The PDK used here is IHP SG13G2 with a modified .lib file: the timing, capacitance and power values were changed, while the .lef, .gds and wire RC files are unchanged. All results below are for the modified .lib, and differ from what the original PDK gives.

**src/rtl/branch_checkpoint_allocator_if.sv**
```systemverilog
// Decode-side handshake for branch checkpoint allocation and commit.
// Master is decode/commit; slave is the allocator.
interface branch_checkpoint_allocator_if #(
  parameter int TAG_W = 2
);
  logic             alloc_valid;
  logic             alloc_ready;
  logic [TAG_W-1:0] alloc_tag;
  logic             commit_valid;
  logic             bco_valid;

  modport master (
    output alloc_valid,
    output commit_valid,
    output bco_valid,
    input  alloc_ready,
    input  alloc_tag
  );

  modport slave (
    input  alloc_valid,
    input  commit_valid,
    input  bco_valid,
    output alloc_ready,
    output alloc_tag
  );
endinterface

```
**src/rtl/branch_checkpoint_allocator.sv**
```systemverilog
// In-order branch checkpoint tag ring with commit, BCO and snoop recovery.
// CHECKPOINT_ALLOC_BYPASS_EN: a full ring may regrant the tag committed that cycle.
module branch_checkpoint_allocator #(
  parameter int TAG_W = 2
) (
  input  logic                    clk,
  input  logic                    reset,
  input  logic                    snoop_hit,
  branch_checkpoint_allocator_if.slave alloc_if,
  output logic                    cp_wea,
  output logic [TAG_W-1:0]        cp_addra,
  output logic                    cp_web,
  output logic [TAG_W-1:0]        cp_addrb,
  output logic                    cp_wec,
  output logic [TAG_W-1:0]        cp_addrc,
  output logic [(1<<TAG_W)-1:0]   cp_busy,
  output logic [TAG_W:0]          cp_count,
  output logic                    err_underflow
);
  localparam int DEPTH = 1 << TAG_W;
  localparam int CW    = TAG_W + 1;

  logic [TAG_W-1:0] head, tail, head_n, tail_n;
  logic [CW-1:0]    count, count_n;
  logic [DEPTH-1:0] busy, busy_n;
  logic             err;

  logic empty, full;
  logic commit_ok, bco_ok, grant, ready, underflow;

  assign empty = (count == '0);
  assign full  = (count == CW'(DEPTH));

  assign commit_ok = alloc_if.commit_valid & ~alloc_if.bco_valid
                   & ~snoop_hit & ~empty;
  assign bco_ok    = alloc_if.bco_valid & ~snoop_hit & ~empty;
  assign underflow = (alloc_if.commit_valid | alloc_if.bco_valid)
                   & ~snoop_hit & empty;

`ifdef CHECKPOINT_ALLOC_BYPASS_EN
  // A full ring reuses the head slot being retired this cycle.
  assign ready = ~snoop_hit & ~alloc_if.bco_valid
               & (~full | commit_ok);
`else
  assign ready = ~full & ~snoop_hit & ~alloc_if.bco_valid;
`endif

  assign grant = alloc_if.alloc_valid & ready;

  assign alloc_if.alloc_ready = ready;
  assign alloc_if.alloc_tag   = tail;

  assign cp_wea   = grant;
  assign cp_addra = tail;
  assign cp_web   = bco_ok & ~reset;
  assign cp_addrb = head;
  assign cp_wec   = commit_ok & ~reset;
  assign cp_addrc = head;

  assign cp_busy       = busy;
  assign cp_count      = count;
  assign err_underflow = err;

  always_comb begin
    head_n  = head;
    tail_n  = tail;
    count_n = count;
    busy_n  = busy;
    unique case (1'b1)
      snoop_hit: begin
        tail_n  = head;
        busy_n  = '0;
        count_n = '0;
      end
      bco_ok: begin
        head_n  = head + 1'b1;
        tail_n  = head + 1'b1;
        busy_n  = '0;
        count_n = '0;
      end
      default: begin
        if (commit_ok) begin
          busy_n[head] = 1'b0;
          head_n       = head + 1'b1;
        end
        // Set after clear so a bypass regrant leaves the entry valid.
        if (grant) begin
          busy_n[tail] = 1'b1;
          tail_n       = tail + 1'b1;
        end
        count_n = count + CW'(grant) - CW'(commit_ok);
      end
    endcase
  end

  always_ff @(posedge clk) begin
    if (reset) begin
      head  <= '0;
      tail  <= '0;
      count <= '0;
      busy  <= '0;
      err   <= 1'b0;
    end else begin
      head  <= head_n;
      tail  <= tail_n;
      count <= count_n;
      busy  <= busy_n;
      err   <= err | underflow;
    end
  end
endmodule

```
**src/flat_wrapper.sv**
```systemverilog
// flat-port wrapper written by rule: the top's interface ports become plain ports
module branch_checkpoint_allocator_flat 
#(
  parameter int TAG_W = 2
)
  (clk, reset, snoop_hit, cp_wea, cp_addra, cp_web, cp_addrb, cp_wec, cp_addrc, cp_busy, cp_count, err_underflow, alloc_if_alloc_valid, alloc_if_commit_valid, alloc_if_bco_valid, alloc_if_alloc_ready, alloc_if_alloc_tag);
  branch_checkpoint_allocator_if #(.TAG_W(TAG_W)) alloc_if_i ();
  input  logic clk;
  input  logic reset;
  input  logic snoop_hit;
  output logic cp_wea;
  output logic [TAG_W-1:0] cp_addra;
  output logic cp_web;
  output logic [TAG_W-1:0] cp_addrb;
  output logic cp_wec;
  output logic [TAG_W-1:0] cp_addrc;
  output logic [(1<<TAG_W)-1:0] cp_busy;
  output logic [TAG_W:0] cp_count;
  output logic err_underflow;
  input wire logic [$bits(alloc_if_i.alloc_valid)-1:0] alloc_if_alloc_valid;
  input wire logic [$bits(alloc_if_i.commit_valid)-1:0] alloc_if_commit_valid;
  input wire logic [$bits(alloc_if_i.bco_valid)-1:0] alloc_if_bco_valid;
  output wire logic [$bits(alloc_if_i.alloc_ready)-1:0] alloc_if_alloc_ready;
  output wire logic [$bits(alloc_if_i.alloc_tag)-1:0] alloc_if_alloc_tag;
  assign alloc_if_i.alloc_valid = alloc_if_alloc_valid;
  assign alloc_if_i.commit_valid = alloc_if_commit_valid;
  assign alloc_if_i.bco_valid = alloc_if_bco_valid;
  assign alloc_if_alloc_ready = alloc_if_i.alloc_ready;
  assign alloc_if_alloc_tag = alloc_if_i.alloc_tag;
  branch_checkpoint_allocator #(.TAG_W(TAG_W)) u_core (.clk(clk), .reset(reset), .snoop_hit(snoop_hit), .alloc_if(alloc_if_i), .cp_wea(cp_wea), .cp_addra(cp_addra), .cp_web(cp_web), .cp_addrb(cp_addrb), .cp_wec(cp_wec), .cp_addrc(cp_addrc), .cp_busy(cp_busy), .cp_count(cp_count), .err_underflow(err_underflow));
endmodule
```
**config.mk**
```make
export PLATFORM = ihp-sg13g2
export DESIGN_NAME = branch_checkpoint_allocator_flat
export DESIGN_NICKNAME = d
export VERILOG_FILES = /design/src/rtl/branch_checkpoint_allocator_if.sv /design/src/rtl/branch_checkpoint_allocator.sv /design/src/flat_wrapper.sv
export SDC_FILE = /design/constraint.sdc
export NUM_CORES = 1
export LEC_CHECK = 0
export ABC_AREA = 1
export BUFFER_PORTS_ARGS = -buffer_cell sg13g2_buf_2
export CORE_AREA = 18 18 81 84
export CTS_BUF_LIST = sg13g2_buf_4 sg13g2_buf_8
export CTS_CLUSTER_DIAMETER = 60
export CTS_CLUSTER_SIZE = 4
export DETAILED_ROUTE_END_ITERATION = 8
export DIE_AREA = 0 0 99 102
export HOLD_SLACK_MARGIN = 0.06
export LIB_FILES = /design/modified/sg13g2_stdcell_typ_1p20V_25C.lib
export PLACE_DENSITY = 0.65
export SETUP_SLACK_MARGIN = 0.02
export SLEW_MARGIN = 20
export SYNTH_ARGS = -nofsm -noshare
export SYNTH_HDL_FRONTEND = slang
export SYNTH_SLANG_ARGS = --single-unit
```
**constraint.sdc**
```tcl
create_clock -name clk -period 1.9 [get_ports clk]
set_input_delay 0.095 -clock clk [delete_from_list [all_inputs] [get_ports clk]]
set_output_delay 0.095 -clock clk [all_outputs]
set_load 0.005 [all_outputs]
```
**ihp-sg13g2_excerpts/config.mk**
```make
# Some lines of ihp-sg13g2/config.mk
# The design's config.mk overrides what is set with ?=.
export DONT_USE_CELLS += \
sg13g2_lgcp_1 \
sg13g2_sighold \
sg13g2_slgcp_1 \
sg13g2_dfrbp_2
export MIN_ROUTING_LAYER    ?= Metal2
export MAX_ROUTING_LAYER    ?= Metal5
```
**ihp-sg13g2_excerpts/tech.lef**
```lef
# Some lines of ihp-sg13g2/lef/sg13g2_tech.lef
LAYER Metal2
  TYPE ROUTING ;
  DIRECTION VERTICAL ;
  PITCH 0.48 ;
  WIDTH 0.20 ;
END Metal2
LAYER Metal3
  TYPE ROUTING ;
  DIRECTION HORIZONTAL ;
  PITCH 0.42 ;
  WIDTH 0.20 ;
END Metal3
LAYER Metal4
  TYPE ROUTING ;
  DIRECTION VERTICAL ;
  PITCH 0.48 ;
  WIDTH 0.20 ;
END Metal4
LAYER Metal5
  TYPE ROUTING ;
  DIRECTION HORIZONTAL ;
  PITCH 0.42 ;
  WIDTH 0.20 ;
END Metal5
# Some lines of ihp-sg13g2/lef/sg13g2_stdcell.lef
SITE CoreSite
  CLASS CORE ;
  SIZE 0.48 BY 3.78 ;
END CoreSite
```
**ihp-sg13g2_excerpts/setRC.tcl**
```tcl
# Some lines of ihp-sg13g2/setRC.tcl
# Resistance in kohm and capacitance in pF, per um of wire. Final timing uses extracted values instead.
set_layer_rc -layer Metal2 -resistance 2.53519E-03 -capacitance 1.69121E-04
set_layer_rc -layer Metal3 -resistance 1.54329E-03 -capacitance 1.82832E-04
set_layer_rc -layer Metal4 -resistance 6.31424E-04 -capacitance 1.66454E-04
set_layer_rc -layer Metal5 -resistance 6.84051E-04 -capacitance 8.57431E-05
set_wire_rc -signal -resistance 2.07259E-03 -capacitance 1.73072E-04
set_wire_rc -clock -resistance 2.48603E-03 -capacitance 1.44812E-04
```
**ihp-sg13g2_excerpts/modified/cells.lib**
```liberty
/* Modified .lib (not the original IHP SG13G2 values) */
/* Excerpt of the modified library that the flow read. It holds, for a selection of cell families,
   the type with the most total area after synthesis of the first run. Some cells of the worst setup
   path after synthesis of the first run are included. Delay tables are given for some arcs of that
   path, cut to the rows and columns near its slews and loads. The other tables are samples, cut to
   their first index points. Other cells, attributes and tables are omitted. */
/* /design/modified/sg13g2_stdcell_typ_1p20V_25C.lib (modified) */
library (sg13g2_stdcell_typ_1p20V_25C) {
  delay_model : table_lookup;
  capacitive_load_unit (1,pf);
  leakage_power_unit : "1pW";
  time_unit : "1ns";
  voltage_unit : "1V";
  nom_voltage : 1.2;
  power_lut_template (POWER_7x7ds1) {
    variable_1 : input_transition_time;
    variable_2 : total_output_net_capacitance;
  }
  lu_table_template (TIMING_DELAY_7x7ds1) {
    variable_1 : input_net_transition;
    variable_2 : total_output_net_capacitance;
  }
  power_lut_template (passive_POWER_7x1ds1) {
    variable_1 : input_transition_time;
  }
  cell (sg13g2_a21oi_1) {
    area : 9.072;
    cell_leakage_power : 74.41;
    pin (Y) {
      direction : "output";
      function : "!((A1*A2)+B1)";
      internal_power () {
        related_pin : "B1";
        rise_power (POWER_7x7ds1) {
          index_1 ("0.0186, 0.0966, 0.174");
          index_2 ("0.001, 0.0234");
          values ( \
            "0.00123468, 0.00148102", \
            "0.00120195, 0.00134401", \
            "0.00128673, 0.00130186" \
          );
        }
      }
    }
    pin (A1) {
      direction : "input";
      capacitance : 0.00316462;
    }
    pin (A2) {
      direction : "input";
      capacitance : 0.00320196;
    }
    pin (B1) {
      direction : "input";
      capacitance : 0.0030222;
    }
  }
  cell (sg13g2_a21oi_2) {
    area : 14.5152;
    pin (Y) {
      direction : "output";
      function : "!((A1*A2)+B1)";
      timing () {
        related_pin : "A1";
        timing_sense : negative_unate;
        timing_type : combinational;
        cell_rise (TIMING_DELAY_7x7ds1) {
          index_1 ("0.0186, 0.0966, 0.174");
          index_2 ("0.001, 0.0468, 0.078");
          values ( \
            "0.0392741, 0.164238, 0.247482", \
            "0.0619141, 0.194022, 0.277688", \
            "0.0738204, 0.218979, 0.303698" \
          );
        }
      }
    }
    pin (A1) {
      direction : "input";
      capacitance : 0.00610369;
    }
    pin (A2) {
      direction : "input";
      capacitance : 0.00638429;
    }
    pin (B1) {
      direction : "input";
      capacitance : 0.00592212;
    }
  }
  cell (sg13g2_and3_1) {
    area : 12.7008;
    cell_leakage_power : 74.7976;
    pin (X) {
      direction : "output";
      function : "(A*B*C)";
      timing () {
        related_pin : "A";
        timing_sense : positive_unate;
        timing_type : combinational;
        cell_rise (TIMING_DELAY_7x7ds1) {
          index_1 ("0.0186, 0.0966");
          index_2 ("0.001, 0.0234, 0.039");
          values ( \
            "0.11777, 0.216815, 0.274407", \
            "0.159427, 0.259142, 0.31711" \
          );
        }
      }
    }
    pin (A) {
      direction : "input";
      capacitance : 0.00268786;
    }
    pin (B) {
      direction : "input";
      capacitance : 0.00266527;
    }
    pin (C) {
      direction : "input";
      capacitance : 0.00267383;
    }
  }
  cell (sg13g2_buf_1) {
    area : 7.2576;
    cell_leakage_power : 60.6744;
    pin (X) {
      direction : "output";
      function : "A";
      timing () {
        related_pin : "A";
        timing_sense : positive_unate;
        timing_type : combinational;
        cell_rise (TIMING_DELAY_7x7ds1) {
          index_1 ("0.0186, 0.0966");
          index_2 ("0.001, 0.0234, 0.039");
          values ( \
            "0.0457248, 0.10609, 0.14618", \
            "0.0763364, 0.13729, 0.177445" \
          );
        }
      }
    }
    pin (A) {
      direction : "input";
      capacitance : 0.00203705;
    }
  }
  cell (sg13g2_dfrbpq_1) {
    area : 48.9888;
    cell_leakage_power : 387.992;
    pin (Q) {
      direction : "output";
      function : "IQ";
      timing () {
        related_pin : "CLK";
        timing_sense : non_unate;
        timing_type : rising_edge;
        cell_rise (TIMING_DELAY_7x7ds1) {
          index_1 ("0.0186, 0.0966");
          index_2 ("0.001, 0.0234");
          values ( \
            "0.114108, 0.161736", \
            "0.141535, 0.189582" \
          );
        }
      }
    }
    pin (CLK) {
      direction : "input";
      capacitance : 0.00274198;
      internal_power () {
        rise_power (passive_POWER_7x1ds1) {
          index_1 ("0.0186, 0.0966, 0.174");
          values ( \
            "0.0079537, 0.00767556, 0.00769457" \
          );
        }
      }
    }
    pin (D) {
      direction : "input";
      capacitance : 0.00140542;
    }
    pin (RESET_B) {
      direction : "input";
      capacitance : 0.00503579;
    }
    ff (IQ,IQN) {
      clear : "RESET_B'";
      clocked_on : "CLK";
      next_state : "D";
    }
  }
  cell (sg13g2_inv_1) {
    area : 5.4432;
    cell_leakage_power : 25.8313;
    pin (Y) {
      direction : "output";
      function : "!(A)";
    }
    pin (A) {
      direction : "input";
      capacitance : 0.00237998;
    }
  }
  cell (sg13g2_inv_2) {
    area : 7.2576;
    pin (Y) {
      direction : "output";
      function : "!(A)";
      timing () {
        related_pin : "A";
        timing_sense : negative_unate;
        timing_type : combinational;
        cell_rise (TIMING_DELAY_7x7ds1) {
          index_1 ("0.0966, 0.174, 0.3294");
          index_2 ("0.001, 0.0468");
          values ( \
            "0.0239011, 0.0899684", \
            "0.0293418, 0.113675", \
            "0.0358368, 0.150582" \
          );
        }
      }
    }
    pin (A) {
      direction : "input";
      capacitance : 0.00471015;
    }
  }
  cell (sg13g2_nand2_1) {
    area : 7.2576;
    cell_leakage_power : 40.6228;
    pin (Y) {
      direction : "output";
      function : "!(A*B)";
      internal_power () {
        related_pin : "B";
        rise_power (POWER_7x7ds1) {
          index_1 ("0.0186, 0.0966");
          index_2 ("0.001, 0.0234");
          values ( \
            "0.00180306, 0.00193944", \
            "0.00166205, 0.00181361" \
          );
        }
      }
    }
    pin (A) {
      direction : "input";
      capacitance : 0.0032611;
    }
    pin (B) {
      direction : "input";
      capacitance : 0.00336528;
    }
  }
  cell (sg13g2_nand3_1) {
    area : 9.072;
    pin (Y) {
      direction : "output";
      function : "!(A*B*C)";
      timing () {
        related_pin : "A";
        timing_sense : negative_unate;
        timing_type : combinational;
        cell_rise (TIMING_DELAY_7x7ds1) {
          index_1 ("0.0186, 0.0966");
          index_2 ("0.001, 0.0234");
          values ( \
            "0.0230567, 0.0804485", \
            "0.0443648, 0.119131" \
          );
        }
        cell_fall (TIMING_DELAY_7x7ds1) {
          index_1 ("0.0186, 0.0966");
          index_2 ("0.001, 0.0234, 0.039");
          values ( \
            "0.0395366, 0.162219, 0.245975", \
            "0.0624785, 0.195373, 0.279607" \
          );
        }
      }
      timing () {
        related_pin : "B";
        timing_sense : negative_unate;
        timing_type : combinational;
        cell_rise (TIMING_DELAY_7x7ds1) {
          index_1 ("0.0186, 0.0966");
          index_2 ("0.001, 0.0234");
          values ( \
            "0.0265835, 0.0837858", \
            "0.0513423, 0.122781" \
          );
        }
      }
    }
    pin (A) {
      direction : "input";
      capacitance : 0.00325414;
    }
    pin (B) {
      direction : "input";
      capacitance : 0.00340072;
    }
    pin (C) {
      direction : "input";
      capacitance : 0.00336646;
    }
  }
  cell (sg13g2_nor2_1) {
    area : 7.2576;
    cell_leakage_power : 48.9249;
    pin (Y) {
      direction : "output";
      function : "!(A+B)";
    }
    pin (A) {
      direction : "input";
      capacitance : 0.00255417;
    }
    pin (B) {
      direction : "input";
      capacitance : 0.00245201;
    }
  }
  cell (sg13g2_nor2_2) {
    area : 10.8864;
    pin (Y) {
      direction : "output";
      function : "!(A+B)";
      timing () {
        related_pin : "B";
        timing_sense : negative_unate;
        timing_type : combinational;
        cell_rise (TIMING_DELAY_7x7ds1) {
          index_1 ("0.0186, 0.0966");
          index_2 ("0.001, 0.0234");
          values ( \
            "0.0332352, 0.106269", \
            "0.0551958, 0.142569" \
          );
        }
      }
    }
    pin (A) {
      direction : "input";
      capacitance : 0.00487479;
    }
    pin (B) {
      direction : "input";
      capacitance : 0.00470763;
    }
  }
  cell (sg13g2_o21ai_1) {
    area : 9.072;
    cell_leakage_power : 107.644;
    pin (Y) {
      direction : "output";
      function : "!((A1+A2)*B1)";
      timing () {
        related_pin : "A1";
        timing_sense : negative_unate;
        timing_type : combinational;
        cell_rise (TIMING_DELAY_7x7ds1) {
          index_1 ("0.0186, 0.0966, 0.174");
          index_2 ("0.001, 0.0234, 0.039");
          values ( \
            "0.0828835, 0.277297, 0.41042", \
            "0.118232, 0.31748, 0.450953", \
            "0.141216, 0.351869, 0.485831" \
          );
        }
      }
    }
    pin (A1) {
      direction : "input";
      capacitance : 0.00414701;
    }
    pin (A2) {
      direction : "input";
      capacitance : 0.00410894;
    }
    pin (B1) {
      direction : "input";
      capacitance : 0.00394784;
    }
  }
  cell (sg13g2_tiehi) {
    area : 7.2576;
    cell_leakage_power : 37.743;
    pin (L_HI) {
      direction : "output";
      function : "1";
    }
  }
  cell (sg13g2_xor2_1) {
    area : 14.5152;
    cell_leakage_power : 103.498;
    pin (X) {
      direction : "output";
      function : "(A^B)";
      timing () {
        related_pin : "A";
        timing_sense : non_unate;
        timing_type : combinational;
        cell_rise (TIMING_DELAY_7x7ds1) {
          index_1 ("0.0186, 0.0966, 0.174");
          index_2 ("0.001, 0.0234");
          values ( \
            "0.060488, 0.196387", \
            "0.0899598, 0.23048", \
            "0.107996, 0.259179" \
          );
        }
      }
    }
    pin (A) {
      direction : "input";
      capacitance : 0.00603253;
    }
    pin (B) {
      direction : "input";
      capacitance : 0.00539239;
    }
  }
}
```
(results with the modified .lib)
Word-level counts from Yosys, hierarchy flattened
Cells that the tools add are included.
Cells by class
  add/subtract/negate cells: 4
  order comparisons: 4
  equal/unequal tests: 1
  muxes and demuxes: 11
  bitwise operators: 22
  reduce and logical (&&, ||, !) cells: 8
Operators by type and width (count)
  AND 1 bit: 12
  2-to-1 mux 4 bit: 3
  one-hot mux 2 bit (2 select lines): 2
  less-than comparator 2 x 3 -> 1 bit (second input constant): 2
  inverter 1 bit: 5
  adder 2 x 1 -> 2 bit (second input constant): 2
  AND 4 bit: 1
  demux 1 bit (select 2 bit): 2
  >= comparator 2 x 1 -> 1 bit (second input constant): 2
  2-to-1 mux 2 bit: 2
  inverter 4 bit: 1
  OR 4 bit: 1
  adder 3 x 1 -> 3 bit: 1
  == test 3 bit (second input constant): 1
  zero test 3 bit: 1
  nonzero test 3 bit: 1
  OR reduction 3 bit: 1
  subtractor 3 x 1 -> 3 bit: 1
  logical AND 1 bit: 2
  2-to-1 mux 1 bit: 2
  OR 1 bit: 2
  AND reduction 2 bit: 1
  nonzero test 2 bit: 1
  OR reduction 2 bit: 1
Storage, ports and cells
  register bits after elaboration: 12
  bits of input ports: 6
  output and inout port bits: 20
  word-level logic and storage cells: 55

Longest topological paths before layout
Gate-level depths: netlist of the first run.
  depth after elaboration: 10
  mapped depth: 11
  gate-level depth less buffers: 11

Worst setup path before layout of the first run
No wires, ideal clock.
  path kind: reg2reg
  start point: reg u_core.count[1] (netlist: u_core.cp_count[1])
  end point: reg u_core.count[2] (netlist: u_core.cp_count[2])
  setup time: 0.087 ns
  arrival: 0.741 ns
  data required time: 1.813 ns
  setup slack: 1.073 ns
  cell stages (with the launch flop): 11
  path buffers: 0
  period minus slack after synthesis: 0.827 ns
  cell sequence: dfrbpq_1 > inv_1 > nand3_1 > nand3_1 > inv_2 > nand2_2 > a21oi_2 > nand2_2 > nand3_1 > nand2_2 > nor2_2
Between the ends
  word-level cells in the longest chain between the ends: 7
  elaborated cells between the ends (all ways): 12
  classes of those cells: 2 x add/sub; 1 x eq/ne; 7 x bitwise; 2 x reduce/logical
RTL lines
  start: declaration: RTL line branch_checkpoint_allocator.sv:24  | logic [CW-1:0] count, count_n;
  start signal: assignment: RTL line branch_checkpoint_allocator.sv:106  | count <= count_n;
  == test 3 bit: RTL line branch_checkpoint_allocator.sv:32  | assign full = (count == CW'(DEPTH));
  inverter 1 bit: RTL line branch_checkpoint_allocator.sv:45  | assign ready = ~full & ~snoop_hit & ~alloc_if.bco_valid;
  AND 1 bit (2 in series): RTL line branch_checkpoint_allocator.sv:45
  AND 1 bit: RTL line branch_checkpoint_allocator.sv:48  | assign grant = alloc_if.alloc_valid & ready;
  net cp_wea: RTL line flat_wrapper.sv:11  | output logic cp_wea;
  adder 3 x 1 -> 3 bit: RTL line branch_checkpoint_allocator.sv:91  | count_n = count + CW'(grant) - CW'(commit_ok);
  subtractor 3 x 1 -> 3 bit: RTL line branch_checkpoint_allocator.sv:91
The timed path passes the listed nets, and every way through them passes these cells.
A chain may end at the register's enable or synchronous reset.

Worst setup path in the final report of the first run
  start point: reg u_core.count[1] (netlist: u_core.cp_count[1])
  end point: reg u_core.count[2] (netlist: u_core.cp_count[2])
Between the ends
  word-level cells in the longest chain between the ends: 7
  elaborated cells between the ends (all ways): 12
  classes of those cells: 2 x add/sub; 1 x eq/ne; 7 x bitwise; 2 x reduce/logical
RTL lines (RTL line)
  == test 3 bit: branch_checkpoint_allocator.sv:32
  inverter 1 bit: branch_checkpoint_allocator.sv:45
  AND 1 bit (2 in series): branch_checkpoint_allocator.sv:45
  AND 1 bit: branch_checkpoint_allocator.sv:48
  adder 3 x 1 -> 3 bit: branch_checkpoint_allocator.sv:91
  subtractor 3 x 1 -> 3 bit: branch_checkpoint_allocator.sv:91
Parallel ways exist; a longest one is shown, timed or not.

The excerpt's cells in the synthesized netlist of the first run
Cells by type
  dfrbpq_1: count 12, area of all instances 587.9 um^2
  nand2_1: count 13, area of all instances 94.3 um^2
  a21oi_1: count 10, area of all instances 90.7 um^2
  nand3_1: count 10, area of all instances 90.7 um^2
  inv_1: count 13, area of all instances 70.8 um^2
  o21ai_1: count 7, area of all instances 63.5 um^2
  nor2_1: count 5, area of all instances 36.3 um^2
  nor2_2: count 3, area of all instances 32.7 um^2
  a21oi_2: count 2, area of all instances 29.0 um^2
  buf_1: count 4, area of all instances 29.0 um^2
  xor2_1: count 2, area of all instances 29.0 um^2
  inv_2: count 2, area of all instances 14.5 um^2
  and3_1: count 1, area of all instances 12.7 um^2
  tiehi: count 1, area of all instances 7.3 um^2
  other types (6): count 12, area of all instances 141.5 um^2
  all cells: count 97, area of all instances 1330.0 um^2

Slew, load and delay along the worst setup path after synthesis of the first run
No wires, ideal clock.
Launch
  path kind: reg2reg
  launch clock arrival: 0.0000 ns
Arcs
  dfrbpq_1: arc CLK to Q, transitions rise to rise, input transition 0.0000 ns, load 0.0219 pF, cell delay 0.1519 ns, output arrival 0.1519 ns
  inv_1: arc A to Y, transitions rise to fall, input transition 0.0710 ns, load 0.0095 pF, cell delay 0.0423 ns, output arrival 0.1941 ns
  nand3_1: arc B to Y, transitions fall to rise, input transition 0.0316 ns, load 0.0060 pF, cell delay 0.0440 ns, output arrival 0.2381 ns
  nand3_1: arc A to Y, transitions rise to fall, input transition 0.0441 ns, load 0.0173 pF, cell delay 0.1387 ns, output arrival 0.3768 ns
  inv_2: arc A to Y, transitions fall to rise, input transition 0.1480 ns, load 0.0246 pF, cell delay 0.0678 ns, output arrival 0.4446 ns
  nand2_2: arc A to Y, transitions rise to fall, input transition 0.0554 ns, load 0.0094 pF, cell delay 0.0520 ns, output arrival 0.4966 ns
  a21oi_2: arc A1 to Y, transitions fall to rise, input transition 0.0417 ns, load 0.0088 pF, cell delay 0.0678 ns, output arrival 0.5644 ns
  nand2_2: arc A to Y, transitions rise to fall, input transition 0.0603 ns, load 0.0096 pF, cell delay 0.0540 ns, output arrival 0.6184 ns
  nand3_1: arc A to Y, transitions fall to rise, input transition 0.0430 ns, load 0.0064 pF, cell delay 0.0450 ns, output arrival 0.6633 ns
  nand2_2: arc A to Y, transitions rise to fall, input transition 0.0487 ns, load 0.0046 pF, cell delay 0.0399 ns, output arrival 0.7032 ns
  nor2_2: arc B to Y, transitions fall to rise, input transition 0.0288 ns, load 0.0014 pF, cell delay 0.0374 ns, output arrival 0.7406 ns
At the end point
  arrival: 0.7406 ns
  data required time: 1.8135 ns
  setup slack: 1.0729 ns

(results with the modified .lib)
==> results of run 1 <==
cells in the mapped netlist:
library cell   n  area [um^2]
xor2_1         2         29.0
nand2_1       13         94.3
o21ai_1        7         63.5
nor3_2         1         16.3
a221oi_1       2         29.0
inv_2          2         14.5
nor2_2         3         32.7
nand3_1       10         90.7
tiehi          1         7.26
nand3b_1       1         12.7
nor2b_1        1         9.07
nor2_1         5         36.3
nand2_2        6         65.3
a21oi_2        2         29.0
dfrbpq_1      12          588
inv_1         13         70.8
and2_1         1         9.07
and3_1         1         12.7
buf_1          4         29.0
a21oi_1       10         90.7
through the flow:
step	cells	util, %	hold WS (ns)
floorplan	108	-	0.143
global placement	129	40.1	0.212
detailed placement	129	40.1	0.218
CTS	133	41.6	0.204
global route	133	41.6	0.227
finish	133	41.6	0.208
registers in the layout (all words and copies together), names as in the netlist:
register and flops:
u_core.cp_addrb 2, u_core.alloc_if.alloc_tag 2, u_core.cp_count 3, u_core.err_underflow 1, u_core.cp_busy 4
critical path, stage by stage (launching register included):
cell	delay [ns]
dfrbpq_1	0.18
inv_1	0.05
nand3_1	0.05
nand3_1	0.18
inv_2	0.09
nand2_2	0.06
a21oi_2	0.08
nand2_2	0.07
nand3_1	0.05
nand2_2	0.04
nor2_2	0.04
worst min-delay path by stage:
stage	start	endpoint	slack, ns	cells after the start
after floorplan	reset	u_core.err_underflow	0.14	1
after global placement	u_core.err_underflow	u_core.err_underflow	0.21	2
after detailed placement	u_core.err_underflow	u_core.err_underflow	0.22	2
after CTS	snoop_hit	u_core.err_underflow	0.20	4
after global routing	snoop_hit	u_core.alloc_if.alloc_tag[1]	0.23	3
final	snoop_hit	u_core.err_underflow	0.21	4
power by group through the flow:
stage	Combinational [mW]	Sequential, mW	Clock [mW]
finish	0.0424	0.259	0.0928
global route	0.0485	0.260	0.105
CTS	0.0425	0.259	0.0987
detailed placement	0.0413	0.262	0
global placement	0.0407	0.261	0
floorplan	0.0247	0.260	0
kinds of logic (layout without fill, tap and decap cells):
logic type	Yosys count	in the layout	synth area share [%]
flip-flops	12	12	44.2
other	1	12	0.546
XOR/XNOR	2	2	2.18
buffers and inverters	19	44	8.59
AND/OR/NAND/NOR	42	42	28.5
AO/OA/AOI/OAI	21	21	16.0
final cells by class:
cell class / count / area [um^2]
fillers: 273 / 2340
tie cells: 12 / 87.1
multi-input cells: 65 / 621
inverters: 15 / 85.3
clock buffers: 3 / 43.5
repair buffers: 26 / 243
flip-flops and latches: 12 / 588
layer usage:
layer	GRT usage, %	up-vias	wire, um
Metal1	-	387	-
Metal4	0	0	26
Metal5	0	-	0
Metal2	9.97	294	1470
Metal3	6.17	6	1190
==> results summary, run 1 <==
The die height is 102 um. The worst register-to-register path begins at u_core.cp_count[1]. The per-instance average area after synthesis is 13.7 um^2. Cells with a size suffix above 1 make up 31.6% of the layout. The setup skew after layout came out at 0.00287 ns.

The part of the total power dissipated in sequential elements is 65.7%. The length of the first detailed-routing pass in iterations came out at 4. Net switching is 21.0% of the power. Leaving out fill and tap cells, the most frequent cells in the layout are buf_2 (25), inv_1 (13), nand2_1 (13), dfrbpq_1 (12), tiehi (12).

Once layout is done, the placed cells without fillers occupy 0.00167 mm^2. The die is 99 um wide. The number of gates given a new drive strength after cts is 0.

CTS placed an instance of buf_4 at the clock tree root. The worst pin sits at a relative slew slack of 92.0%. The setup slack after layout came out at 0.922 ns.

The overall overflow remaining after global route is 0. For this design the ratio of total power to cell area is 236 mW/mm^2. The via count is 687. The start point of the critical path is u_core.cp_count[1]. For this design the total switching power over the nets is 82.8 uW. The sink count of the clock tree is 12. The setup TNS is 0 ns. The core region area is 0.00401 mm^2. The placement-stage worst setup slack is 0.905 ns.

The portion of the clock cycle consumed by the worst path in the final layout came out at 51.5%. The slew at the pin closest to its max-slew limit came out at 0.201 ns. The overall routed net length came out at 2.68 mm. The number of global-route vias before repair came to 746. The post-DP HPWL came out at 2.24 mm. Following the worst setup path forward leads to its endpoint at u_core.cp_count[2].

Dividing the detail-routed via count by the number of cells gives 5.17. The source-to-sink clock delay at the later pin of the worst-skew pair came out at 0.15 ns. The cell count after synthesis came out at 97. The yosys synthesis warning count is 1.

The clock period minus worst slack came out at 0.978 ns. The first global-routing pass estimated 4.40 mm of wire. The placed instance area came out at 0.00161 mm^2. The count of pins over their slew limit came out at 0. The number of max-fanout violations in the final report was 0. The highest net fanout along the worst path is 6. For this run, design rule violations remaining after detail routing come to 0. The number of antenna violations at the first check in global routing came to 0.

Buffers inserted to repair hold after CTS numbered 1. The total routing resource utilization after global routing came out at 3.94%. The number of well-tap cells placed came out at 0. STA classifies the critical path endpoint as a flop.

The number of nets in the finished design is 141. The placer's final routability congestion estimate is 0.476. The library cell used most frequently in the layout, excluding fill and tap cells, is buf_2.

The level count of the clock H-tree came out at 1. The total number of placement rows is 17. The required time at the worst-slack endpoint came out at 1.97 ns. The number of diodes came out at 0. Setup repair after global routing left no endpoint under its margin. The number of different library cells used by synthesis comes to 20.

The worst reg2reg path depth is 10. After layout, the design draws a total of 394 uW. The static leakage power came out at 96.9 nW. The pin count of the biggest net entering global routing is 8. The floorplan die area is 0.0101 mm^2. The flop-to-flop setup slack is 0.92 ns. For this run, the top clock speed supported by timing is 1020 MHz. Max-cap violations in this run came to 0. The first routing iteration left 25 violations. The buffers inserted during post-CTS setup optimization is 0. In this run the worst hold path is classified as in2reg. The mapped cell area is 0.00133 mm^2. The peak supply drop came out at 2.95 mV. The average wire length per cell after detail routing is 20.2 um.

The clock network fraction of total power came out at 23.6%. The clock transition at the registers of the reported paths is 0.04 ns. The maximum clock insertion buffer count came out at 2.

Input and output buffers added on the ports amount to 25. The kind of start point of the critical path is a flop. TritonCTS built the clock tree. The arrival time at the worst endpoint is 1.05 ns. The count of nets left with antenna violations after detail routing is 0. The count of final hold-check violations came to 0. The synthesized design contains 12 register bits. After synthesis, flip-flops and latches occupy 44.2% of the total area. Combinational cells account for 10.8% of the total power. The flow ran to the end, and the final reports show no timing, DRC or antenna violations. The worst register-to-register path ends at u_core.cp_count[2]. Once the floorplan was initialized, standard cells occupied 33.2% of the core. The critical path is of the reg2reg type. The final count of negative-setup-slack endpoints is 0.

The number of buffers created by CTS is 3. Cell internal power was estimated by the tool at 311 uW. The layout-stage area growth over the synthesis result is 25.4%. Pin placement for this block handled 26 I/O pins.
Note: power is estimated with default switching activity, not from simulation.
==> run 2, diff against run 1 <==
--- a/config.mk
+++ b/config.mk
@@ -5,7 +5,7 @@
 export SDC_FILE = /design/constraint.sdc
 export NUM_CORES = 1
 export LEC_CHECK = 0
-export ABC_AREA = 1
+export ABC_AREA = 0
 export BUFFER_PORTS_ARGS = -buffer_cell sg13g2_buf_2
 export CORE_AREA = 18 18 81 84
 export CTS_BUF_LIST = sg13g2_buf_4 sg13g2_buf_8
@@ -15,7 +15,7 @@
 export DIE_AREA = 0 0 99 102
 export HOLD_SLACK_MARGIN = 0.06
 export LIB_FILES = /design/modified/sg13g2_stdcell_typ_1p20V_25C.lib
-export PLACE_DENSITY = 0.65
+export PLACE_DENSITY = 0.67
 export SETUP_SLACK_MARGIN = 0.02
 export SLEW_MARGIN = 20
 export SYNTH_ARGS = -nofsm -noshare
==> constraint.sdc (replaced) <==
create_clock -name clk -period 1 [get_ports clk]
set_input_delay 0.05 -clock clk [delete_from_list [all_inputs] [get_ports clk]]
set_output_delay 0.05 -clock clk [all_outputs]
set_load 0.005 [all_outputs]
(results with the modified .lib)
==> run 2 against run 1 <==
Effect of this change: area after synthesis grew 6.7%; worst setup slack lost 0.85 ns; routed wire length grew 15%; combinational power grew 82%; power grew 88%; die area is the same; critical path type unchanged.
==> results summary, run 2 <==
Setup repair after global routing missed its margin: yes (was no). The placed cell count was 134 (was 129). The global-route wire length before repair is 5.00 mm (was 4.40 mm).

The type of the worst setup path is reg2reg (unchanged). The floorplan die area is 0.0101 mm^2 (unchanged). Commonest cells after routing, fill and taps aside: buf_2 (27), buf_1 (20), a21oi_1 (13), tiehi (12), dfrbpq_1 (9) (was buf_2 (25), inv_1 (13), nand2_1 (13), dfrbpq_1 (12), tiehi (12)). The remaining routing DRC violations is 0 (unchanged).

The share of cells above drive strength 1 came out at 30.3% (was 31.6%). The arrival time at the worst endpoint came out at 0.99 ns (was 1.05 ns). The final count of negative-setup-slack endpoints came out at 0 (unchanged).

The power per standard cell area is 384 mW/mm^2 (was 236 mW/mm^2). The per-instance average area after synthesis is 14.8 um^2 (was 13.7 um^2). Dominant cells by area after synthesis: dfrbpq_1 (41%), a21oi_1 (8.3%), nor4_2 (4.6%) (was dfrbpq_1 (44%), nand2_1 (7.1%), a21oi_1 (6.8%)). The largest incremental delay on the critical path came out at 0.16 ns (was 0.18 ns). The prevailing post-synth register cell was dfrbpq_1 (unchanged). The length of the first detailed-routing pass in iterations came to 4 (unchanged). The die height is 102 um (unchanged). The number of nets in the finished design is 160 (was 141). The source-to-sink clock delay at the later pin of the worst-skew pair was 0.16 ns (was 0.15 ns).

The flip-flop count of the largest register, all copies and words added came out at 4 (unchanged). The mapped cell area was 0.00142 mm^2 (was 0.00133 mm^2). The count of final hold-check violations is 0 (unchanged). The maximum clock insertion buffer count came to 2 (unchanged). The clock period minus worst slack is 0.925 ns (was 0.978 ns). The post-DP HPWL was 2.43 mm (was 2.24 mm). The starting utilization of the core area is 35.4% (was 33.2%). The number of max-fanout violations in the final report came out at 0 (unchanged).

The via count came out at 804 (was 687). The flop-to-flop setup slack came out at 0.07 ns (was 0.92 ns). The average wire length per cell after detail routing is 20.3 um (was 20.2 um). The fraction of synthesized cell area taken by the top area cell type came out at 41.4% (was 44.2%). The number of standard cells in the layout, taps in and fillers out is 152 (was 133). The required time at the worst-slack endpoint is 1.07 ns (was 1.97 ns). The slew at the pin closest to its max-slew limit came out at 0.203 ns (was 0.201 ns). The setup skew after layout came out at 0.00399 ns (was 0.00287 ns). The worst reg2reg path depth is 7 (was 10). The total design power came out at 742 uW (was 394 uW).

The die span in x came to 99 um (unchanged). The sink count of the clock tree was 12 (unchanged). The cell count after synthesis came out at 96 (was 97). The class of the tightest hold or removal check is in2reg (unchanged). The capture point of the worst reg-to-reg path was u_core.cp_count[0] (was u_core.cp_count[2]). The total Metal4 wirelength after detailed routing is 101 um (was 26 um).

CP Cell Sequence: nor3_2 -> buf_2 -> nor4_2 -> buf_1 -> mux2_1 -> xnor2_1 -> nor2_1 (was inv_1 -> nand3_1 -> nand3_1 -> inv_2 -> nand2_2 -> a21oi_2 -> nand2_2 -> nand3_1 -> nand2_2 -> nor2_2). The DRC marker count from the first detailed-route iteration is 118 (was 25). The pin count of the biggest net entering global routing is 9 (was 8).

The yosys synthesis warning count was 1 (unchanged). The capture endpoint of the worst hold path is u_core.cp_count[1] (was u_core.err_underflow). The portion of the clock cycle consumed by the worst path in the final layout came to 92.5% (was 51.5%). The top routing layer in use is Metal4 (unchanged). The part of the Yosys area used for sequential elements is 41.4% (was 44.2%). The number of maximum-capacitance violations is 0 (unchanged). The total number of placement rows was 17 (unchanged).

The nature of the critical path endpoint is a flop (unchanged). The cell count of the worst hold path came out at 4 (unchanged). The number of global-route vias before repair came out at 830 (was 746). The number of well-tap cells placed is 0 (unchanged). The clock root buffer is buf_4 (unchanged).

The via density per instance came out at 5.29 (was 5.17). The kind of start point of the critical path is a flop (unchanged). The static leakage power is 87.4 nW (was 96.9 nW).

The achievable clock frequency is 1080 MHz (was 1020 MHz). The count of pins over their slew limit was 0 (unchanged). The cell at the slowest stage of the critical path is nor3_2 (was dfrbpq_1). The placement-stage worst setup slack came out at -0.00160 ns (was 0.905 ns). The highest net fanout along the worst path came to 5 (was 6). The number of diodes is 0 (unchanged).

The count of nets left with antenna violations after detail routing came to 0 (unchanged). The peak supply drop is 2.93 mV (was 2.95 mV). The worst-case headroom to the max-slew limit was 91.9% (was 92.0%). The setup slack after layout came to 0.0748 ns (was 0.922 ns). The detailed-routed wire length on Metal3 is 1.32 mm (was 1.19 mm). The number of distinct standard cells referenced by the synthesized netlist is 29 (was 20). The core region area is 0.00401 mm^2 (unchanged). The number of buffers created by CTS is 3 (unchanged). The Metal2 wire length was 1.66 mm (was 1.47 mm). The level count of the clock H-tree was 1 (unchanged). The number of synthesized register bits came out at 12 (unchanged).

The worst hold path startpoint is snoop_hit (unchanged). The clock transition at the registers of the reported paths came to 0.04 ns (about the same). The layout-stage area growth over the synthesis result was 35.9% (was 25.4%).

The startpoint of the worst-slack reg-to-reg timing path was u_core.cp_count[1] (unchanged). Status: completed (unchanged). The setup TNS was 0 ns (unchanged). The overall routed net length came out at 3.08 mm (was 2.68 mm). The most common library cell in the layout ignoring fill and taps was buf_2 (unchanged).

The number of buffer cells added on primary ports came to 25 (unchanged). The CTS tree is built (unchanged). Most frequent cells after synthesis: a21oi_1 (13), dfrbpq_1 (12), nor2_1 (8) (was inv_1 (13), nand2_1 (13), dfrbpq_1 (12)). Yosys instantiated no cell more often than a21oi_1.

The largest area contributor in the synthesized netlist is dfrbpq_1 (unchanged). The overall overflow remaining after global route was 0 (unchanged). The number of antenna violations at the first check in global routing came to 0 (unchanged). The total routing resource utilization after global routing came out at 4.48% (was 3.94%). The number of top-level design ports came to 26 (unchanged). The placer's final routability congestion estimate is 0.489 (was 0.476).
==> run 2: report_power, final <==
group / switching, mW / internal [mW] / total, mW
Clock: 0.103 / 0.0818 / 0.185
Combinational: 0.0466 / 0.0307 / 0.0773
Sequential: 0.00493 / 0.474 / 0.479
Total: 0.154 / 0.587 / 0.742
==> run 2: worst max-delay path: cells and delay by family, from the launching register on <==
kind / cells / cell delay [ns]
xor gates and xnor gates: 1 / 0.10
buffers and inverters: 2 / 0.18
DFF: 1 / 0.15
muxes: 1 / 0.15
and+or+nand+nor: 3 / 0.26
==> run 2: metrics by stage <==
step	cell area, um^2	utilization, %	hold slack (ns)
after global routing	1930	48.1	0.156
after detailed placement	1740	43.4	0.190
after CTS	1830	45.5	0.132
after floorplan	1500	-	0.166
after global placement	1740	43.4	0.194
final	1930	48.1	0.143
==> run 2: how the worst max path moves through the flow <==
stage          cells past startpoint          startpoint                  to
3_5_place_dp                       6  u_core.cp_count[2]   u_core.cp_busy[3]
5_1_grt                            7  u_core.cp_count[2]  u_core.cp_count[0]
3_3_place_gp                       6  u_core.cp_count[2]   u_core.cp_busy[3]
6_report                           7  u_core.cp_count[1]  u_core.cp_count[0]
2_1_floorplan                      5  u_core.cp_count[2]  u_core.cp_count[0]
4_1_cts                            7  u_core.cp_count[2]   u_core.cp_busy[3]
==> run 2: kinds of logic (layout without fill, tap and decap cells) <==
logic type	count (synthesis)	count (layout)	share of synthesized area [%]
muxes	2	2	2.56
and+or+nand+nor	44	44	32.2
other	1	12	0.512
AOI/OAI and AO/OA	21	21	13.7
DFF	12	12	41.4
buffers and inverters	12	57	5.50
xor gates and xnor gates	4	4	4.09
==> run 2: layer usage <==
layer   track usage (%)  vias to the layer above
Metal4                0                        0
Metal5                0                        -
Metal1                -                      436
Metal2             11.7                      348
Metal3             6.73                       20
==> run 2: cell type report <==
class | instances | area (um^2)
multi-input combinational | 71 | 757
inverter | 5 | 27.2
timing repair buffer | 49 | 421
clock buffer | 3 | 43.5
sequential | 12 | 593
tie | 12 | 87.1
fill | 260 | 2080
==> run 2: timing repair <==
item / CTS / global route
hold endpoints to repair: 2 / 0
gates resized for setup: 1 / 5
hold buffers: 1 / 0
setup buffers: 2 / 12
pin swaps: 1 / 6
setup endpoints to repair: 6 / 11
